[src/rtl/mult_pkg.sv]
// Shared types and helpers for the sequential shift-add multiplier.
// Helpers work at a fixed maximum width; callers keep only the low bits they need.
package mult_pkg;

   typedef enum logic [1:0] {IDLE, CALC, DONE} state_t;

   // Widest operand the helpers support (WIDTH must stay below this).
   localparam int MAX_W = 64;

   // Counter width for the default operand width; modules use cnt_width(WIDTH).
   localparam int DEF_WIDTH = 4;
   localparam int DEF_CNT_W = $clog2(DEF_WIDTH + 1);

   function automatic int cnt_width(input int w);
      return $clog2(w + 1);
   endfunction

   // Low w bits of the result are the w-bit absolute value of a zero-extended operand.
   function automatic logic [MAX_W-1:0] magnitude(input logic [MAX_W-1:0] v, input logic neg);
      return neg ? (~v + MAX_W'(1)) : v;
   endfunction

   function automatic logic [2*MAX_W-1:0] negate(input logic [2*MAX_W-1:0] v);
      return ~v + (2*MAX_W)'(1);
   endfunction

endpackage

[src/rtl/sumadorCompletoN.sv]
// N-bit adder with carry in/out, reused every cycle by the multiplier accumulator.
module sumadorCompletoN #(
   parameter int WIDTH = 4
) (
   input  logic [WIDTH-1:0] a,
   input  logic [WIDTH-1:0] b,
   input  logic             cin,
   output logic [WIDTH-1:0] s,
   output logic             cout
);

   assign {cout, s} = {1'b0, a} + {1'b0, b} + {{WIDTH{1'b0}}, cin};

endmodule

[src/rtl/multiplicador_secuencial_n.sv]
// Iterative radix-2 shift-add multiplier, unsigned or two's-complement per operation.
// One WIDTH+1 adder is reused over WIDTH cycles; result sign is applied at the end.
module multiplicador_secuencial_n
   import mult_pkg::*;
#(
   parameter int WIDTH = 4
) (
   input  logic               clk,
   input  logic               rst,
   input  logic               start,
   input  logic               signed_mode,
   input  logic [WIDTH-1:0]   multiplicando,
   input  logic [WIDTH-1:0]   multiplicador,
   output logic [2*WIDTH-1:0] res,
   output logic               ovf,
   output logic               busy,
   output logic               done
);

   localparam int CNT_W = cnt_width(WIDTH);
   localparam int PW    = 2 * WIDTH;

   state_t state, state_next;

   logic [PW-1:0]    acc;
   logic [WIDTH-1:0] mag_a, mag_b;
   logic             neg_res, mode_q;
   logic [CNT_W-1:0] cnt;

   logic             accept, last_step;
   logic [WIDTH-1:0] addend;
   logic [WIDTH:0]   sum;
   logic             carry_unused, lsb_unused;
   logic [PW-1:0]    acc_next, prod_final;
   logic             ovf_final;
   logic [PW-1:0]    hi_zero_mask_unused;

   logic [WIDTH-1:0]        mag_a_in, mag_b_in;
   logic [MAX_W-WIDTH-1:0]  mag_a_unused, mag_b_unused;
   logic [PW-1:0]           prod_neg;
   logic [2*MAX_W-PW-1:0]   prod_neg_unused;

   assign accept    = start && (state != CALC);
   assign last_step = (state == CALC) && (cnt == CNT_W'(WIDTH - 1));

   // NOTE: sequential state uses non-blocking assignments so every register sees
   // pre-edge values; blocking here would make results depend on statement order.
   always_ff @(posedge clk) begin
      if (rst) state <= IDLE;
      else     state <= state_next;
   end

   // NOTE: every output of this block gets a default before the case, so no path
   // leaves a signal unassigned and no latch is inferred.
   always_comb begin
      state_next = state;
      busy       = 1'b0;
      done       = 1'b0;
      case (state)
         IDLE: if (start) state_next = CALC;
         CALC: begin
            busy = 1'b1;
            if (cnt == CNT_W'(WIDTH - 1)) state_next = DONE;
         end
         DONE: begin
            done       = 1'b1;
            state_next = start ? CALC : IDLE;
         end
         default: state_next = IDLE;
      endcase
   end

   assign {mag_a_unused, mag_a_in} =
      magnitude(MAX_W'(multiplicando), signed_mode & multiplicando[WIDTH-1]);
   assign {mag_b_unused, mag_b_in} =
      magnitude(MAX_W'(multiplicador), signed_mode & multiplicador[WIDTH-1]);

   assign addend = mag_b[0] ? mag_a : '0;

   sumadorCompletoN #(.WIDTH(WIDTH + 1)) u_acc_add (
      .a    ({1'b0, acc[PW-1:WIDTH]}),
      .b    ({1'b0, addend}),
      .cin  (1'b0),
      .s    (sum),
      .cout (carry_unused)
   );

   // The accumulator LSB is shifted out each cycle and never read.
   assign lsb_unused = acc[0];
   assign acc_next   = {sum, acc[WIDTH-1:1]};

   assign {prod_neg_unused, prod_neg} = negate((2*MAX_W)'(acc_next));
   assign prod_final = neg_res ? prod_neg : acc_next;

   always_comb begin
      hi_zero_mask_unused = '0;
      if (mode_q)
         ovf_final = !((&prod_final[PW-1:WIDTH-1]) || !(|prod_final[PW-1:WIDTH-1]));
      else
         ovf_final = |prod_final[PW-1:WIDTH];
   end

   // NOTE: all datapath registers are reset so an aborted operation leaves no stale
   // result behind; there are no memories here that would need to skip reset.
   always_ff @(posedge clk) begin
      if (rst) begin
         acc     <= '0;
         mag_a   <= '0;
         mag_b   <= '0;
         neg_res <= 1'b0;
         mode_q  <= 1'b0;
         cnt     <= '0;
         res     <= '0;
         ovf     <= 1'b0;
      end else if (accept) begin
         acc     <= '0;
         mag_a   <= mag_a_in;
         mag_b   <= mag_b_in;
         neg_res <= signed_mode & (multiplicando[WIDTH-1] ^ multiplicador[WIDTH-1]);
         mode_q  <= signed_mode;
         cnt     <= '0;
      end else if (state == CALC) begin
         acc   <= acc_next;
         mag_b <= {1'b0, mag_b[WIDTH-1:1]};
         cnt   <= cnt + CNT_W'(1);
         if (last_step) begin
            res <= prod_final;
            ovf <= ovf_final;
         end
      end
   end

endmodule

[config.mk]
export PLATFORM = asap7
export DESIGN_NAME = multiplicador_secuencial_n
export DESIGN_NICKNAME = d
export VERILOG_FILES = /design/src/rtl/mult_pkg.sv /design/src/rtl/sumadorCompletoN.sv /design/src/rtl/multiplicador_secuencial_n.sv
export SDC_FILE = /design/constraint.sdc
export NUM_CORES = 1
export LEC_CHECK = 0
export ABC_CLOCK_PERIOD_IN_PS = 765
export BUFFER_PORTS_ARGS = -buffer_cell BUFx2_ASAP7_75t_R
export CORE_MARGIN = 0.75
export CORE_UTILIZATION = 40
export CORNER = BC
export CTS_CLUSTER_SIZE = 28
export DETAILED_ROUTE_END_ITERATION = 7
export GPL_TIMING_DRIVEN = 0
export PLACE_DENSITY = 0.61
export SYNTH_ARGS = -nofsm -noshare
export SYNTH_HDL_FRONTEND = slang
export SYNTH_SLANG_ARGS = --single-unit
[constraint.sdc]
# times in ps, capacitances in fF
create_clock -name clk -period 765 [get_ports clk]
set_input_delay 76.5 -clock clk [delete_from_list [all_inputs] [get_ports clk]]
set_output_delay 76.5 -clock clk [all_outputs]
set_load 2 [all_outputs]
==> flow_metrics.py <==
metrics = {
    "floorplan": {
        "die_h_um": 9.65,
        "initial_core_util": 0.419,
        "fp.dieW_um": 9.65,
        "die_area_sq_um": 93.1,
        "rows": 29,
        "core-area_sq_um": 63.4,
        "ioPinCount": 23,
    },
    "grt": {
        "grt_pass1_wl_um": 745,
        "grtUsagem3": 0.122,
        "grt_use_total": 0.0645,
        "grt_max_degree": 11,
        "top_usage_layer": "M2",
        "use_m2": 0.150,
        "grt_pass1_vias": 1651,
        "use_m4": 0.0240,
        "grt_overflow": 0,
    },
    "synth": {
        "yosysTopAreaCell": "DFFHQNx1",
        "synth_xor_area_frac": 0.0911,
        "synthCells": 206,
        "synth_nets": 220,
        "yosys-top-cells-area": "DFFHQNx1 34%, OA211x2 10%, NAND2x1 8.2%",
        "ys_ff_latch": 31,
        "yosysMostFrequentCell": "DFFHQNx1",
        "synth_top_area_frac": 0.340,
        "netlist_area_sq_um": 26.6,
        "synthAdderAreaFrac": 0.0203,
        "yosysWarnings": 1,
        "dominantRegCellSynth": "DFFHQNx1",
        "avgSynthCellArea_sq_um": 0.129,
        "synth_compound_area_frac": 0.238,
        "async_flop_share": 0,
        "synth_comb_area_leader": "simple AND/OR/NAND/NOR gates",
        "seq_area_frac_synth": 0.340,
        "yosys.area_share.simple": 0.243,
        "yosysUniqueCellTypes": 33,
        "synth_commonest_cells": "31 x DFFHQNx1, 25 x NAND2x1, 23 x INVx1, 23 x OA211x2, 12 x AO21x1",
    },
    "final_layout": {
        "nNetsFinal": 248,
        "areaGrowthSynthToFinish_pct": 15.1,
        "final_cell_count_no_fill": 293,
        "final_area_sq_um": 30.6,
        "fillers": 355,
        "num_antenna_cells": 0,
        "drive_above_1_share": 0.413,
        "final_util": 0.482,
    },
    "sta": {
        "setup_viol": 0,
        "setup_tns_ps": 0,
        "finalHoldViolations": 0,
        "worst_slew_pin_slew_ps": 118,
        "rsz0062_at_grt": "false",
        "relSlewSlack": 0.630,
        "finClkSkew_ps": 2.95,
        "min_period_over_period": 0.451,
        "fin_crit_ps": 345,
        "slew_viol_final": 0,
        "fmax_mhz": 2900,
    },
    "clocking": {
        "cts_tree": "done",
        "cts_buffer_depth": 2,
        "cts.htree.levels": 2,
        "clk_pin_slew_ps": 23,
        "numCtsBuffers": 5,
        "cts_root_buf": "BUFx2",
        "cts_resized": 0,
        "cts.sinks": 31,
        "cts_hold_buffers": 0,
        "postCtsSetupBuffers": 0,
        "clock_latency_ps": 37,
    },
    "routing": {
        "post_drt_wl_per_cell_um": 1.51,
        "wirelength_um": 442,
        "drc": 0,
        "num_vias": 1818,
        "first_pass_iters": 3,
        "vias_per_cell": 6.20,
        "ant_nets": 0,
        "drtIter0Drc": 24,
    },
    "placed_design": {
        "dpl.cell_count": 285,
        "io_buffer_count": 21,
        "place_hpwl_um": 337,
        "gp_congestion": 0.545,
        "post_dp_cell_area_sq_um": 29.8,
    },
    "status": {
        "status": "completed",
    },
    "min_path": {
        "whs_path_depth": 1,
        "hold_path.class": "flop to flop",
        "worstHoldEndpoint": "mag_b[0]$_SDFFE_PP0P_",
        "hold_path_startpoint": "mag_b[1]$_SDFFE_PP0P_",
    },
    "worst_setup_path": {
        "worstReg2RegStart": "mag_b[0]$_SDFFE_PP0P_",
        "crit_path_max_fanout": 7,
        "r2r_cells": 12,
        "cp-end-kind": "flop",
        "r2r_slack_ps": 420,
        "worst_ep_arrival_time_ps": 384,
        "cp.required_ps": 803,
        "crit_type": "flop to flop",
        "r2r-end": "ovf$_SDFFE_PP0P_",
        "cp-start-kind": "flop",
    },
    "pwr": {
        "p_leak_nw": 20.1,
        "ir_drop_mv": 0.880,
        "fin_total_pwr_w": 0.000142,
        "power.density_nw_per_um2": 4650,
    },
    "job": {
        "maxCapViolations": 0,
    },
}
==> metrics by stage <==
| step | hold slack [ps] | setup WS (ps) |
|---|---|---|
| after global routing | 45.2 | 407 |
| after global placement | 41.6 | 415 |
| after detailed placement | 41.9 | 417 |
| after CTS | 42.8 | 421 |
| after floorplan | 40.3 | 435 |
| final | 42.0 | 420 |
==> logic make-up after synthesis <==
family | count (synthesis)
and+or+nand+nor | 71
AOI/OAI and AO/OA | 54
buffers and inverters | 32
DFF | 31
xor gates and xnor gates | 15
adders and majority gates | 3
==> routing by layer <==
layer / wire [um] / up-vias
M5: 11 / 0
M6: 0 / 0
M4: 32 / 10
M2: 197 / 978
M7: 0 / -
M3: 200 / 73
M1: - / 757
==> worst max-delay path, stage by stage (launching register included) <==
cell	delay, ps
DFFHQNx1	40
BUFx6f	17
OR3x1	22
BUFx6f	17
MAJx2	20
OA22x2	18
OAI22x1	14
FAx1	73
AND3x1	26
AO31x2	18
XNOR2x2	25
OR5x1	29
AO32x1	24
==> state kept, by name, indices dropped and copies added (netlist names) <==
name     count
neg_res      1
ovf          1
state        2
mag_b        4
cnt          3
acc          7
res          8
mode_q       1
mag_a        4
==> worst max path at each step <==
| stage | startpoint | to | slack [ps] | cells past startpoint |
|---|---|---|---|---|
| floorplan | mag_b[0]$_SDFFE_PP0P_ | ovf$_SDFFE_PP0P_ | 435 | 12 |
| global placement | mag_b[0]$_SDFFE_PP0P_ | ovf$_SDFFE_PP0P_ | 415 | 12 |
| detailed placement | mag_b[0]$_SDFFE_PP0P_ | ovf$_SDFFE_PP0P_ | 417 | 12 |
| CTS | mag_b[0]$_SDFFE_PP0P_ | ovf$_SDFFE_PP0P_ | 421 | 12 |
| global route | mag_b[0]$_SDFFE_PP0P_ | ovf$_SDFFE_PP0P_ | 407 | 12 |
| finish | mag_b[0]$_SDFFE_PP0P_ | ovf$_SDFFE_PP0P_ | 420 | 12 |
==> cell type report <==
class	instances	area, sq um	area share
multi-input cells	143	15.7	0.514
flip-flops and latches	31	9.04	0.296
well taps	58	1.69	0.0553
repair buffers	21	1.53	0.0500
inverters	23	1.01	0.0329
plain buffers	9	0.802	0.0262
clock buffers	7	0.714	0.0234
clock inverters	1	0.0729	0.00238
==> placed cells by master, fill, tap and decap left out, types with 2 or more instances in the layout <==
master	instances
DFFHQNx1	31
OAI21x1	2
AND3x1	10
FAx1	2
AOI221x1	2
NOR2x1	11
OR2x2	3
AO21x1	12
OR3x1	10
XNOR2x2	9
BUFx2	33
OA211x2	23
NAND2x1	25
INVx1	23
BUFx6f	2
XOR2x2	5
AND4x1	2
AND2x2	6
OA21x2	7
==> where the power goes <==
| group | internal, W | switching [W] |
|---|---|---|
| logic | 0.0000159 | 0.0000149 |
| clock network | 0.0000214 | 0.0000226 |
| registers | 0.0000642 | 0.00000309 |
No activity file was read; power rests on OpenSTA's default activity.
